## src/rtl/updown_mod_counter_pkg.sv

```systemverilog
// Shared types and helpers for the up/down modulo counter.
// Saturating mode is selected by the UPDOWN_MOD_COUNTER_SAT_EN macro in the top level.
package counter_pkg;

  typedef enum logic {
    DIR_DOWN = 1'b0,
    DIR_UP   = 1'b1
  } dir_t;

  // Prescaler counter width; a single bit is kept even when PRESCALE is 1.
  function automatic int unsigned ps_width(input int unsigned prescale);
    if (prescale <= 1) begin
      return 1;
    end
    return $clog2(prescale);
  endfunction

  // Out-of-range load values land on the top of the count range.
  function automatic logic [31:0] clamp_load(input logic [31:0] val, input logic [31:0] mod);
    if (val >= mod) begin
      return mod - 32'd1;
    end
    return val;
  endfunction

endpackage

```

## src/rtl/updown_mod_counter_prescaler.sv

```systemverilog
// Enable-gated tick divider: emits a one-cycle tick every PRESCALE enabled cycles.
// With PRESCALE=1 the phase register is constant and tick follows en.
module counter_prescaler
  import counter_pkg::*;
#(
  parameter int unsigned PRESCALE = 1
) (
  input  logic clk,
  input  logic reset,
  input  logic en,
  input  logic clr,
  output logic tick
);

  localparam int unsigned     PS_W   = ps_width(PRESCALE);
  localparam logic [PS_W-1:0] PsLast = PS_W'(PRESCALE - 1);
  localparam logic [PS_W-1:0] PsOne  = PS_W'(1);

  logic [PS_W-1:0] r_phase;
  logic            w_last;

  assign w_last = (r_phase == PsLast);

  always_ff @(posedge clk or posedge reset) begin
    if (reset) begin
      r_phase <= '0;
    end else if (clr) begin
      r_phase <= '0;
    end else if (en) begin
      r_phase <= w_last ? '0 : r_phase + PsOne;
    end
  end

  assign tick = en & ~clr & w_last;

endmodule

```

## src/rtl/updown_mod_counter.sv

```systemverilog
// Synchronous up/down modulo counter with prescaler, parallel load, tc and wrap flags.
// Define UPDOWN_MOD_COUNTER_SAT_EN for saturating steps (wrap tied low).
module updown_mod_counter
  import counter_pkg::*;
#(
  parameter int unsigned WIDTH    = 4,
  parameter int unsigned MODULUS  = 16,
  parameter int unsigned PRESCALE = 1
) (
  input  logic             clk,
  input  logic             reset,
  input  logic             en,
  input  logic             up_dn,
  input  logic             load,
  input  logic [WIDTH-1:0] load_val,
  output logic [WIDTH-1:0] count,
  output logic             tc,
  output logic             wrap
);

  localparam logic [WIDTH-1:0] CntMax = WIDTH'(MODULUS - 1);
  localparam logic [WIDTH-1:0] CntOne = WIDTH'(1);

  logic [WIDTH-1:0] r_count;
  logic [WIDTH-1:0] w_count_d;
  logic [WIDTH-1:0] w_load_clamped;
  logic             w_tick;
  logic             w_at_bound;
  dir_t             w_dir;

  assign w_dir          = dir_t'(up_dn);
  assign w_load_clamped = WIDTH'(clamp_load(32'(load_val), 32'(MODULUS)));
  assign w_at_bound     = (w_dir == DIR_UP) ? (r_count == CntMax) : (r_count == '0);

  // A load also restarts the prescale phase.
  counter_prescaler #(
    .PRESCALE(PRESCALE)
  ) u_prescaler (
    .clk  (clk),
    .reset(reset),
    .en   (en),
    .clr  (load),
    .tick (w_tick)
  );

  always_comb begin
    w_count_d = r_count;
    if (load) begin
      w_count_d = w_load_clamped;
    end else if (w_tick) begin
      if (w_at_bound) begin
`ifdef UPDOWN_MOD_COUNTER_SAT_EN
        w_count_d = r_count;
`else
        w_count_d = (w_dir == DIR_UP) ? '0 : CntMax;
`endif
      end else begin
        w_count_d = (w_dir == DIR_UP) ? r_count + CntOne : r_count - CntOne;
      end
    end
  end

  always_ff @(posedge clk or posedge reset) begin
    if (reset) begin
      r_count <= '0;
    end else begin
      r_count <= w_count_d;
    end
  end

`ifdef UPDOWN_MOD_COUNTER_SAT_EN
  assign wrap = 1'b0;
`else
  logic r_wrap;
  logic w_wrap_d;

  assign w_wrap_d = ~load & w_tick & w_at_bound;

  always_ff @(posedge clk or posedge reset) begin
    if (reset) begin
      r_wrap <= 1'b0;
    end else begin
      r_wrap <= w_wrap_d;
    end
  end

  assign wrap = r_wrap;
`endif

  assign count = r_count;
  assign tc    = w_at_bound;

endmodule
```

## config.mk

```make
export PLATFORM = ihp-sg13g2
export DESIGN_NAME = updown_mod_counter
export DESIGN_NICKNAME = d
export VERILOG_FILES = /design/src/rtl/updown_mod_counter_pkg.sv /design/src/rtl/updown_mod_counter_prescaler.sv /design/src/rtl/updown_mod_counter.sv
export SDC_FILE = /design/constraint.sdc
export NUM_CORES = 1
export LEC_CHECK = 0
export BUFFER_PORTS_ARGS = -buffer_cell sg13g2_buf_2
export CAP_MARGIN = 15
export CORE_AREA = 24 24 87 90
export DETAILED_ROUTE_END_ITERATION = 8
export DIE_AREA = 0 0 111 114
export PLACE_DENSITY_LB_ADDON = 0.2
export SYNTH_ARGS = -nofsm -noshare
export SYNTH_HDL_FRONTEND = slang
export SYNTH_HIERARCHICAL = 1
export SYNTH_SLANG_ARGS = --single-unit
```

## constraint.sdc

```tcl
create_clock -name clk -period 1 [get_ports clk]
set_input_delay 0.2 -clock clk [delete_from_list [all_inputs] [get_ports clk]]
set_output_delay 0.2 -clock clk [all_outputs]
set_load 0.1 [all_outputs]
```

## ihp-sg13g2_excerpts/config.mk

```make
# Some lines of ihp-sg13g2/config.mk
# A value set with ?= is a default, which the design's own settings replace.
export DONT_USE_CELLS += \
sg13g2_lgcp_1 \
sg13g2_sighold \
sg13g2_slgcp_1 \
sg13g2_dfrbp_2
export IO_PLACER_V ?= Metal2
export IO_PLACER_H ?= Metal3
export CORE_MARGIN ?= 17.5
export PLACE_DENSITY ?= 0.65
export MIN_ROUTING_LAYER    ?= Metal2
export MAX_ROUTING_LAYER    ?= Metal5
```

## ihp-sg13g2_excerpts/tech.lef

```lef
# Some lines of ihp-sg13g2/lef/sg13g2_tech.lef
LAYER Metal1
  TYPE ROUTING ;
  DIRECTION HORIZONTAL ;
  PITCH 0.42 ;
  WIDTH 0.16 ;
END Metal1
LAYER Metal2
  TYPE ROUTING ;
  DIRECTION VERTICAL ;
  PITCH 0.48 ;
  WIDTH 0.20 ;
END Metal2
LAYER Metal3
  TYPE ROUTING ;
  DIRECTION HORIZONTAL ;
  PITCH 0.42 ;
  WIDTH 0.20 ;
END Metal3
LAYER Metal4
  TYPE ROUTING ;
  DIRECTION VERTICAL ;
  PITCH 0.48 ;
  WIDTH 0.20 ;
END Metal4
LAYER Metal5
  TYPE ROUTING ;
  DIRECTION HORIZONTAL ;
  PITCH 0.42 ;
  WIDTH 0.20 ;
END Metal5
# Some lines of ihp-sg13g2/lef/sg13g2_stdcell.lef
SITE CoreSite
  CLASS CORE ;
  SIZE 0.48 BY 3.78 ;
END CoreSite
```

## ihp-sg13g2_excerpts/setRC.tcl

```tcl
# Some lines of ihp-sg13g2/setRC.tcl
# Resistance in kohm and capacitance in pF, per um of wire. Final timing uses extracted values instead.
set_layer_rc -layer Metal2 -resistance 2.53519E-03 -capacitance 1.69121E-04
set_layer_rc -layer Metal3 -resistance 1.54329E-03 -capacitance 1.82832E-04
set_layer_rc -layer Metal4 -resistance 6.31424E-04 -capacitance 1.66454E-04
set_layer_rc -layer Metal5 -resistance 6.84051E-04 -capacitance 8.57431E-05
set_wire_rc -signal -resistance 2.07259E-03 -capacitance 1.73072E-04
set_wire_rc -clock -resistance 2.48603E-03 -capacitance 1.44812E-04
```

## ihp-sg13g2_excerpts/cells.lib

```liberty
/* Parts of the Liberty data used for synthesis and timing (excerpt, values as in the source). It
   holds, for a selection of cell families, the type with the most instances after synthesis (run
   1). Some cells of the worst setup path after layout (run 1) are included. Some of that path's
   arcs have their delay table, in full. Other cells, attributes and tables are omitted. */
/* ihp-sg13g2/lib/sg13g2_stdcell_typ_1p20V_25C.lib */
library (sg13g2_stdcell_typ_1p20V_25C) {
  delay_model : table_lookup;
  capacitive_load_unit (1,pf);
  leakage_power_unit : "1pW";
  time_unit : "1ns";
  voltage_unit : "1V";
  input_threshold_pct_fall : 50;
  input_threshold_pct_rise : 50;
  nom_temperature : 25;
  nom_voltage : 1.2;
  output_threshold_pct_fall : 50;
  output_threshold_pct_rise : 50;
  slew_lower_threshold_pct_fall : 20;
  slew_lower_threshold_pct_rise : 20;
  slew_upper_threshold_pct_fall : 80;
  slew_upper_threshold_pct_rise : 80;
  operating_conditions (sg13g2_stdcell_typ_1p20V_25C) {
    process : 1;
    temperature : 25;
    voltage : 1.2;
  }
  lu_table_template (TIMING_DELAY_7x7ds1) {
    variable_1 : input_net_transition;
    variable_2 : total_output_net_capacitance;
  }
  cell (sg13g2_buf_16) {
    area : 45.36;
    pin (X) {
      direction : "output";
      function : "A";
      timing () {
        related_pin : "A";
        timing_sense : positive_unate;
        timing_type : combinational;
        cell_rise (TIMING_DELAY_7x7ds1) {
          index_1 ("0.0186, 0.0966, 0.174, 0.3294, 0.6408, 1.263, 2.5074");
          index_2 ("0.001, 0.3744, 0.624, 1.0368, 1.728, 2.88, 4.8");
          values ( \
            "0.0559696, 0.129942, 0.174003, 0.246122, 0.366899, 0.567565, 0.901839", \
            "0.09361, 0.168776, 0.212744, 0.284899, 0.405533, 0.606663, 0.940961", \
            "0.118026, 0.195208, 0.238981, 0.311206, 0.431669, 0.632459, 0.966917", \
            "0.153532, 0.234971, 0.278392, 0.350112, 0.470125, 0.670778, 1.00496", \
            "0.20233, 0.294003, 0.336776, 0.408536, 0.527923, 0.72739, 1.06152", \
            "0.267844, 0.375442, 0.419163, 0.490642, 0.60992, 0.808407, 1.14129", \
            "0.357741, 0.487835, 0.534002, 0.609052, 0.728364, 0.926306, 1.25873" \
          );
        }
      }
    }
    pin (A) {
      direction : "input";
      capacitance : 0.0170499;
    }
  }
  cell (sg13g2_dfrbpq_1) {
    area : 48.9888;
    cell_leakage_power : 510.516;
    pin (Q) {
      direction : "output";
      function : "IQ";
    }
    pin (CLK) {
      direction : "input";
      capacitance : 0.00276968;
    }
    pin (D) {
      direction : "input";
      capacitance : 0.00141962;
    }
    pin (RESET_B) {
      direction : "input";
      capacitance : 0.00508666;
    }
    ff (IQ,IQN) {
      clear : "RESET_B'";
      clocked_on : "CLK";
      next_state : "D";
    }
  }
  cell (sg13g2_nand2_1) {
    area : 7.2576;
    cell_leakage_power : 81.2456;
    pin (Y) {
      direction : "output";
      function : "!(A*B)";
    }
    pin (A) {
      direction : "input";
      capacitance : 0.00288593;
    }
    pin (B) {
      direction : "input";
      capacitance : 0.00297812;
    }
  }
  cell (sg13g2_nor4_2) {
    area : 21.7728;
    pin (Y) {
      direction : "output";
      function : "!(A+B+C+D)";
      timing () {
        related_pin : "B";
        timing_sense : negative_unate;
        timing_type : combinational;
        cell_rise (TIMING_DELAY_7x7ds1) {
          index_1 ("0.0186, 0.0966, 0.174, 0.3294, 0.6408, 1.263, 2.5074");
          index_2 ("0.001, 0.0468, 0.078, 0.1296, 0.216, 0.36, 0.6");
          values ( \
            "0.106402, 0.381209, 0.565723, 0.870422, 1.38039, 2.23012, 3.64633", \
            "0.131772, 0.407908, 0.592791, 0.898184, 1.40872, 2.25888, 3.6756", \
            "0.148284, 0.429142, 0.614416, 0.91995, 1.43094, 2.28123, 3.69725", \
            "0.171035, 0.469407, 0.655678, 0.961455, 1.47611, 2.32276, 3.73989", \
            "0.198486, 0.541047, 0.735455, 1.04524, 1.55715, 2.40812, 3.82583", \
            "0.229612, 0.652975, 0.869757, 1.19948, 1.724, 2.5772, 3.99471", \
            "0.283305, 0.82364, 1.08197, 1.45514, 2.02385, 2.90841, 4.33699" \
          );
        }
      }
    }
    pin (A) {
      direction : "input";
      capacitance : 0.00575888;
    }
    pin (B) {
      direction : "input";
      capacitance : 0.00571716;
    }
    pin (C) {
      direction : "input";
      capacitance : 0.00567206;
    }
    pin (D) {
      direction : "input";
      capacitance : 0.00553397;
    }
  }
  cell (sg13g2_o21ai_1) {
    area : 9.072;
    cell_leakage_power : 126.64;
    pin (Y) {
      direction : "output";
      function : "!((A1+A2)*B1)";
    }
    pin (A1) {
      direction : "input";
      capacitance : 0.00337155;
    }
    pin (A2) {
      direction : "input";
      capacitance : 0.0033406;
    }
    pin (B1) {
      direction : "input";
      capacitance : 0.00320963;
    }
  }
  cell (sg13g2_xnor2_1) {
    area : 14.5152;
    cell_leakage_power : 194.767;
    pin (Y) {
      direction : "output";
      function : "!(A^B)";
    }
    pin (A) {
      direction : "input";
      capacitance : 0.00562179;
    }
    pin (B) {
      direction : "input";
      capacitance : 0.00508831;
    }
  }
}
```

Word-level counts from Yosys, hierarchy flattened
Cells that the tools add are included.
- equal/unequal tests: 1
- add/subtract/negate cells: 3
- order comparisons: 0
- multiply operators: 0
- multiplexer cells: 9
- shifts and indexed selects: 0
- reduce and logical (&&, ||, !) cells: 3
- bitwise logic cells: 6
- div/mod/pow operators: 0
- operator list (kind ; count):
    two-way mux 4 bit ; 5
    adder 4 x 1 -> 4 bit (second input constant) ; 1
    AND 1 bit ; 4
    equality test 4 bit (second input constant) ; 1
    zero test 4 bit ; 1
    two-way mux 1 bit ; 4
    nonzero test 2 bit ; 2
    subtractor 4 x 1 -> 4 bit (second input constant) ; 1
    NOT 1 bit ; 2
    adder 1 bit (second input constant) ; 1
- logic and storage cells: 25
- memory bits (writable): 0
- bits of input ports: 9
- memories kept: 0
- output and inout port bits: 6
- bits in read-only memories: 0
- bits in latches: 0
- bits in registers: 6

Depth between registers and ports, before layout
Gate-level depths: netlist (run 1).
- word-level depth: 5
- depth in mapped cells: 4
- gate-level depth less buffers: 4

Hierarchy
The synthesis (run 1) kept the hierarchy.
- by module, submodules not included (module ; instances ; area an instance (sq um) ; sequential area each (sq um) ; cells an instance):
    updown_mod_counter ; 1 ; 511.7 ; 244.9 ; 28
    counter_prescaler ; 1 ; 12.7 ; 0.0 ; 1

Worst setup path before layout (run 1)
No wires, ideal clock.
- path kind: register -> register
- from: reg r_count[0], in the netlist count[0]
- to: reg r_wrap, in the netlist wrap
- stages on the path, launching flop included: 4
- slack: -268 ps
- library setup time: 118 ps
- data arrival time: 1150 ps
- period minus slack after synthesis: 1268 ps
- data required time: 882 ps
- path buffers: 0
- cell sequence: dfrbpq_1 -> and4_1 -> mux2_2 -> and2_1
- longest elaborated chain between the ends: 3
- elaborated cells between the ends (all ways): 4
- classes of those cells: eq/ne: 1; mux: 1; bitwise: 1; reduce/logical: 1
- ends and longest elaborated chain (item ; RTL line ; RTL):
    start: declaration ; updown_mod_counter.sv:24 ; logic [WIDTH-1:0] r_count;
    start signal: assignment ; updown_mod_counter.sv:67 ; r_count <= w_count_d;
    equality test 4 bit / zero test 4 bit (equally long branches) ; updown_mod_counter.sv:33 ; assign w_at_bound = (w_dir == DIR_UP) ? (r_count == CntMax) : (r_count == '0);
    two-way mux 1 bit (*) ; updown_mod_counter.sv:33 ;
    named net tc ; updown_mod_counter.sv:17 ; output logic tc,
    AND 1 bit (*) ; updown_mod_counter.sv:77 ; assign w_wrap_d = ~load & w_tick & w_at_bound;
    named net w_wrap_d ; updown_mod_counter.sv:75 ; logic w_wrap_d;
    end signal: assignment ; updown_mod_counter.sv:83 ; r_wrap <= w_wrap_d;
    end: declaration ; updown_mod_counter.sv:74 ; logic r_wrap;
The timed path passes the listed nets; every way through them passes the cells marked *.
A chain may end at the register's enable or synchronous reset.

Worst setup path in the final report (run 1)
- from: reg r_count[1], in the netlist count[1]
- to: out tc
- longest elaborated chain between the ends: 2
- elaborated cells between the ends (all ways): 3
- classes of those cells: eq/ne: 1; mux: 1; reduce/logical: 1
- ends and longest elaborated chain (item ; RTL line):
    equality test 4 bit / zero test 4 bit (equally long branches) ; updown_mod_counter.sv:33
    two-way mux 1 bit (*) ; updown_mod_counter.sv:33
    end: declaration ; updown_mod_counter.sv:17
Mark *: on every way between the ends. The rest lies on a longest branch, timed or not.

Use of the excerpt's cells after synthesis (run 1)
- instances and area (cell ; count ; area (sq um)):
    dfrbpq_1 ; 5 ; 244.9
    o21ai_1 ; 5 ; 45.4
    nand2_1 ; 4 ; 29.0
    xnor2_1 ; 3 ; 43.5
    nor4_2 ; 1 ; 21.8
    types not in the excerpt (10) ; 11 ; 139.7
    all cells ; 29 ; 524.4

Cell delays on the worst setup path of the routed design (run 1)
Extracted parasitics: loads include the wires, and delays are computed at the effective capacitance, not at the whole load.
- path kind: register -> output
- clock arrival at the launching flip-flop: 0.1452 ns
- arcs (cell ; timing arc ; edges ; wire delay to the input (ns) ; input slew (ns) ; fanout ; load (pF) ; cell delay (ns)):
    dfrbpq_2 ; CLK to Q ; rise to fall ; 0.0000 ; 0.0447 ; 3 ; 0.0146 ; 0.1979
    nor4_2 ; B to Y ; fall to rise ; 0.0001 ; 0.0355 ; 2 ; 0.0092 ; 0.1609
    mux2_2 ; A0 to X ; rise to rise ; 0.0001 ; 0.1366 ; 2 ; 0.0220 ; 0.1780
    buf_16 ; A to X ; rise to rise ; 0.0003 ; 0.0638 ; 1 ; 0.1039 ; 0.0972
- data arrival time: 0.7820 ns
- data required time: 0.8000 ns
- slack: 0.0180 ns

==> impl_metrics.toml, run 1 <==
[detailed_routing]
drt_iter0_drc = 8
route.metal4.wl_microns = 0
drt_wl_total_microns = 1330
via_count = 255
wl_metal2_microns = 622
wl_metal3_microns = 707
first_pass_iters = 3
highest-signal-layer = "Metal3"
drc = 0
via_per_inst = 5.00
routedWlPerCell_microns = 26.1
ant_nets = 0

[min_path]
min_path_type = "primary input to register"
whs_path_depth = 3

[final_layout]
utilization = 0.199
nNetsFinal = 61
syn2layout_area_growth_pct = 44.3
design_area_sq_um = 757
antenna_cells = 0
layout-drive-gt1-share = 0.471

[critical_path]
cpMaxStageDelayCell = "dfrbpq_2"
slowest_delay_ns = 0.20
crit_chain = "nor4_2, mux2_2, buf_16"
worstRegToRegCells = 5
path_delay_family = "flip-flops"
worstSetupPathType = "register to output pin"
required_ns = 0.80
crit_path_end_kind = "output pin"
worst-path-buf-inv = 1
cp-start-kind = "register"
cp_max_fo = 3
crit_arrival_ns = 0.78
cp.depth = 3

[place]
gp_congestion = 0.490
io_buffers = 14
place_area_sq_um = 702

[clocking]
cts-resized-gates = 0
clockBufferDepth = 2
cts_inserted_buffers = 3
postCtsHoldBufs = 0
cts_tree = "done"
clkSlewWorstSetupHoldPaths_ns = 0.04
clk_latency_ns = 0.15
cts_sinks = 5
h-tree-depth = 1
cts-root-buf = "buf_2"

[timing]
rsz0062_at_grt = "yes"
timing.fmax_mhz = 1020
period_share = 0.982
relSlewSlack = 0.913
worst_pin_slew_ns = 0.218
fin_crit_ns = 0.982
finClkSkew_ns = 0.00631
finalSetupViolations = 0
finalHoldViolations = 0
drv_fanout = 0
slew_viol_final = 0

[yosys]
synth_commonest_cells = "dfrbpq_1, o21ai_1, nand2_1"
synth_top_area_cell = "dfrbpq_1"
synth_seq_cells = 5
ys_types = 15
syn_area_per_cell_sq_um = 18.1
synth_comb_area_leader = "simple AND/OR/NAND/NOR gates"
synth_nets = 38
yosys_most_used_dff = "dfrbpq_1"
synthXorXnorAreaFrac = 0.138
muxShareOfSynthArea = 0.0727
synth_compound_area_frac = 0.0865
synth-simple-area-share = 0.225
syn_inst = 29
ys_warn_count = 4
netlist.area_leader.share = 0.467
seq_area_frac_synth = 0.467
synth_area_leaders = "dfrbpq_1, o21ai_1, xnor2_1"
synthesis.area_sq_um = 524

[grt]
grt_pass1_wl_microns = 1790
grt_max_degree = 9
grt_usage = 0.0154
grt-ovfl-total = 0
grt_pass1_vias = 243
antenna_found_initial = 0

[die]
dieArea_sq_mm = 0.0127
io_pins = 15
core_sq_mm = 0.00380
n_tap_cell = 0
die-height_microns = 114
num_rows = 16
die_x_microns = 111
initial_utilization = 0.138

[pwr]
p_leak_nw = 191
p_per_area_mw_per_mm2 = 804
peakVddDrop_mv = 4.56

[outcome]
status = "complete, no violations"

[flow_run]
maxCapViolCount = 0
layout by cell type (no fill, tap or decap), types with 2 or more instances in the layout:
cell / Yosys / layout
buf_1: 0 / 4
xnor2_1: 3 / 3
xor2_1: 2 / 2
dfrbpq_2: 0 / 4
inv_1: 1 / 2
buf_2: 0 / 16
o21ai_1: 5 / 5
nand2_1: 4 / 4
tightest hold or removal path: stages:
cell	delay [ns]
buf_2	0.06
nand2_1	0.03
o21ai_1	0.04
report_power, final:
part / switching [mW] / internal [mW]
logic: 0.119 / 0.0608
clock network: 0.0558 / 0.0620
registers: 0.0130 / 0.297
total: 0.188 / 0.420
per-layer routing:
layer / vias to the layer above / global-route usage
Metal1: 149 / -
Metal2: 106 / 0.0278
Metal3: 0 / 0.0327
Metal4: 0 / 0
Metal5: - / 0
registers in the layout, indices dropped and copies added, names as in the netlist:
register / flops
wrap: 1
count: 4
kinds of logic (layout without fill, tap and decap cells):
group / Yosys count / after routing
DFF: 5 / 5
muxes: 2 / 2
and+or+nand+nor: 11 / 11
AOI/OAI and AO/OA: 5 / 5
buffers and inverters: 1 / 23
xor gates and xnor gates: 5 / 5
timing repair:
action	4_1_cts	5_1_grt
pin swaps	1	0
endpoints found under the setup margin	1	1
endpoints found under the hold margin	0	0
setup buffers	3	0
area by class of cell:
class                   instances  area, sq um
multi-input cells              23          274
fillers                       290         3050
clock buffers                   3         27.2
flip-flops and latches          5          252
inverters                       1         5.44
repair buffers                 18          192
clock inverters                 1         5.44
through the flow:
step,hold slack (ns),worst slack [ns],total power [mW],setup TNS (ns),std cells
after floorplan,0.281,-0.0633,0.436,-0.0787,29
after global placement,0.365,0.0919,0.489,0,44
after detailed placement,0.366,0.0883,0.490,0,44
after CTS,0.205,0.00357,0.617,0,51
after global routing,0.198,-0.0475,0.634,-0.0475,51
final,0.211,0.0180,0.608,0,51
worst paths after layout:
path | startpoint | slack (ns) | endpoint
setup / recovery | count[1] | 0.02 | tc
hold / removal | load_val[1] | 0.21 | count[1]
setup reg to reg | count[0] | 0.15 | count[2]
hold reg to reg | count[3] | 0.37 | count[3]
max in group asynchronous | reset | 0.60 | count[3]
min in group asynchronous | reset | 0.37 | count[0]
Power figures use the tool's default switching activity.
==> run 2, diff against run 1 <==
Settings changed: ABC_AREA set to 1.
==> impl_metrics.toml, run 2 <==
[timing]
worst_pin_slew_ns = 0.216
finClkSkew_ns = 0.00402
fin_crit_ns = 0.954
timing.fmax_mhz = 1050
relSlewSlack = 0.914
finalHoldViolations = 0
period_share = 0.954
holdWs_ns = 0.262
setup_tns_ns = 0
drv_fanout = 0
finalSetupViolations = 0
setup_ws_ns = 0.0463
rsz0062_at_grt = "yes"
slew_viol_final = 0

[grt]
grt_pass1_wl_microns = 2300
grt_pass1_vias = 363
grt_max_degree = 9
grt_usage = 0.0180
grt-ovfl-total = 0
antenna_found_initial = 0

[min_path]
whs_path_depth = 3
min_path_type = "primary input to register"

[yosys]
ys_warn_count = 4
syn_area_per_cell_sq_um = 13.2
synth_top_area_cell = "dfrbpq_1"
syn_inst = 48
synth_nets = 57
yosysMostFrequentCell = "nand2_1"
yosys_most_used_dff = "dfrbpq_1"
ys_types = 17
synth_commonest_cells = "nand2_1, dfrbpq_1, inv_1, nand2_2, nor2_1"
synth_seq_cells = 5
seq_area_frac_synth = 0.387
netlist.area_leader.share = 0.387
synthesis.area_sq_um = 633
synth_area_leaders = "dfrbpq_1, nand2_1, nand2_2"

[die]
n_tap_cell = 0
io_pins = 15
dieArea_sq_mm = 0.0127
num_rows = 16
die-height_microns = 114
die_x_microns = 111
initial_utilization = 0.167
core_sq_mm = 0.00380

[detailed_routing]
drt_wl_total_microns = 1730
drt_iter0_drc = 65
first_pass_iters = 4
ant_nets = 0
drc = 0
routedWlPerCell_microns = 21.1
via_per_inst = 4.96
via_count = 407

[place]
gp_congestion = 0.492
dp_slack_ns = 0.0616
hpwl_microns = 1260
io_buffers = 14

[critical_path]
cp_max_fo = 5
cp-start-kind = "register"
crit_arrival_ns = 0.75
required_ns = 0.80
worstRegToRegCells = 7
crit_path_end_kind = "output pin"
worstSetupPathType = "register to output pin"

[pwr]
p_total_mw = 0.638
swShare = 0.325
p_int_mw = 0.431
p_leak_nw = 179
p_per_area_mw_per_mm2 = 663
combPwrFrac = 0.336
p_sw_mw = 0.207
peakVddDrop_mv = 3.55
p_seq_frac = 0.491
clkPwrFrac = 0.173

[clocking]
cts_sinks = 5
clk_latency_ns = 0.14
postCtsHoldBufs = 0
cts-root-buf = "buf_2"
clockBufferDepth = 2
cts_inserted_buffers = 3
cts_tree = "done"
clkSlewWorstSetupHoldPaths_ns = 0.03
h-tree-depth = 1

[flow_run]
maxCapViolCount = 0

[final_layout]
largest_register_ffs = 4
syn2layout_area_growth_pct = 51.9
seq_area_sq_um = 252
final_cell_mix = "buf_2, buf_1, nand2_2"
layout-drive-gt1-share = 0.439
antenna_cells = 0
multi_input_area_sq_um = 350
nFillCells = 289
nNetsFinal = 92

[outcome]
status = "complete, no violations"
## run 2: changes by cell type in the layout (fill, tap and decap cells not counted), moves of 2 or more
cell	delta
nand2_2	+7
nand2_1	+2
inv_1	+3
xnor2_1	-2
nor2_1	+4
a22oi_1	+3
nor2_2	+2
inv_2	+2
o21ai_1	-2
buf_1	+12
a21oi_1	+2
xor2_1	-2
nand3_1	+3
## run 2: what timing repair did
action,in CTS,in global routing
setup buffers,0,15
endpoints found under the setup margin,0,1
gates resized for setup,0,1
## run 2: worst max-delay path, stage by stage (launching register included)
cell	delay, ns
dfrbpq_2	0.22
nor2_1	0.08
nand3_1	0.14
nand2_2	0.09
buf_16	0.10
## run 2: worst paths after layout
check | startpoint | end | slack [ns]
worst max-delay path | count[1] | tc | 0.05
worst min-delay path | load_val[1] | count[1] | 0.26
worst max register to register | count[1] | wrap | 0.08
worst min register to register | count[2] | count[2] | 0.36
max in group asynchronous | reset | wrap | 0.61
min in group asynchronous | reset | count[0] | 0.37
## run 2: layout make-up
class / instances / share of cell area
flip-flops and latches: 5 / 0.262
clock inverters: 1 / 0.00566
inverters: 7 / 0.0491
clock buffers: 3 / 0.0283
repair buffers: 30 / 0.291
multi-input cells: 36 / 0.364
## run 2: power by group through the flow
| stage | clock network (mW) | registers [mW] | logic [mW] |
|---|---|---|---|
| floorplan | 0 | 0.378 | 0.0760 |
| global placement | 0 | 0.319 | 0.194 |
| detailed placement | 0 | 0.320 | 0.194 |
| CTS | 0.115 | 0.317 | 0.195 |
| global route | 0.132 | 0.316 | 0.233 |
| finish | 0.110 | 0.313 | 0.214 |
## run 2: kinds of logic after synthesis
family	count (synthesis)	synth area share
xor+xnor	1	0.0229
buf+inv	7	0.0716
compound gates	9	0.146
flops	5	0.387
simple gates	26	0.373
## run 2: layer usage
metal | vias up | share of wire | GRT usage | wire length [microns]
Metal3 | 16 | 0.50 | 0.0350 | 865
Metal5 | - | 0 | 0 | 0
Metal4 | 0 | 0.042 | 0 | 72
Metal1 | 226 | - | - | -
Metal2 | 165 | 0.46 | 0.0370 | 794
## run 2: through the flow
step | util | instance area (sq um) | std cells
global placement | 0.215 | 818 | 63
global route | 0.253 | 962 | 82
CTS | 0.224 | 851 | 67
finish | 0.253 | 962 | 82
detailed placement | 0.215 | 818 | 63
floorplan | - | 648 | 48
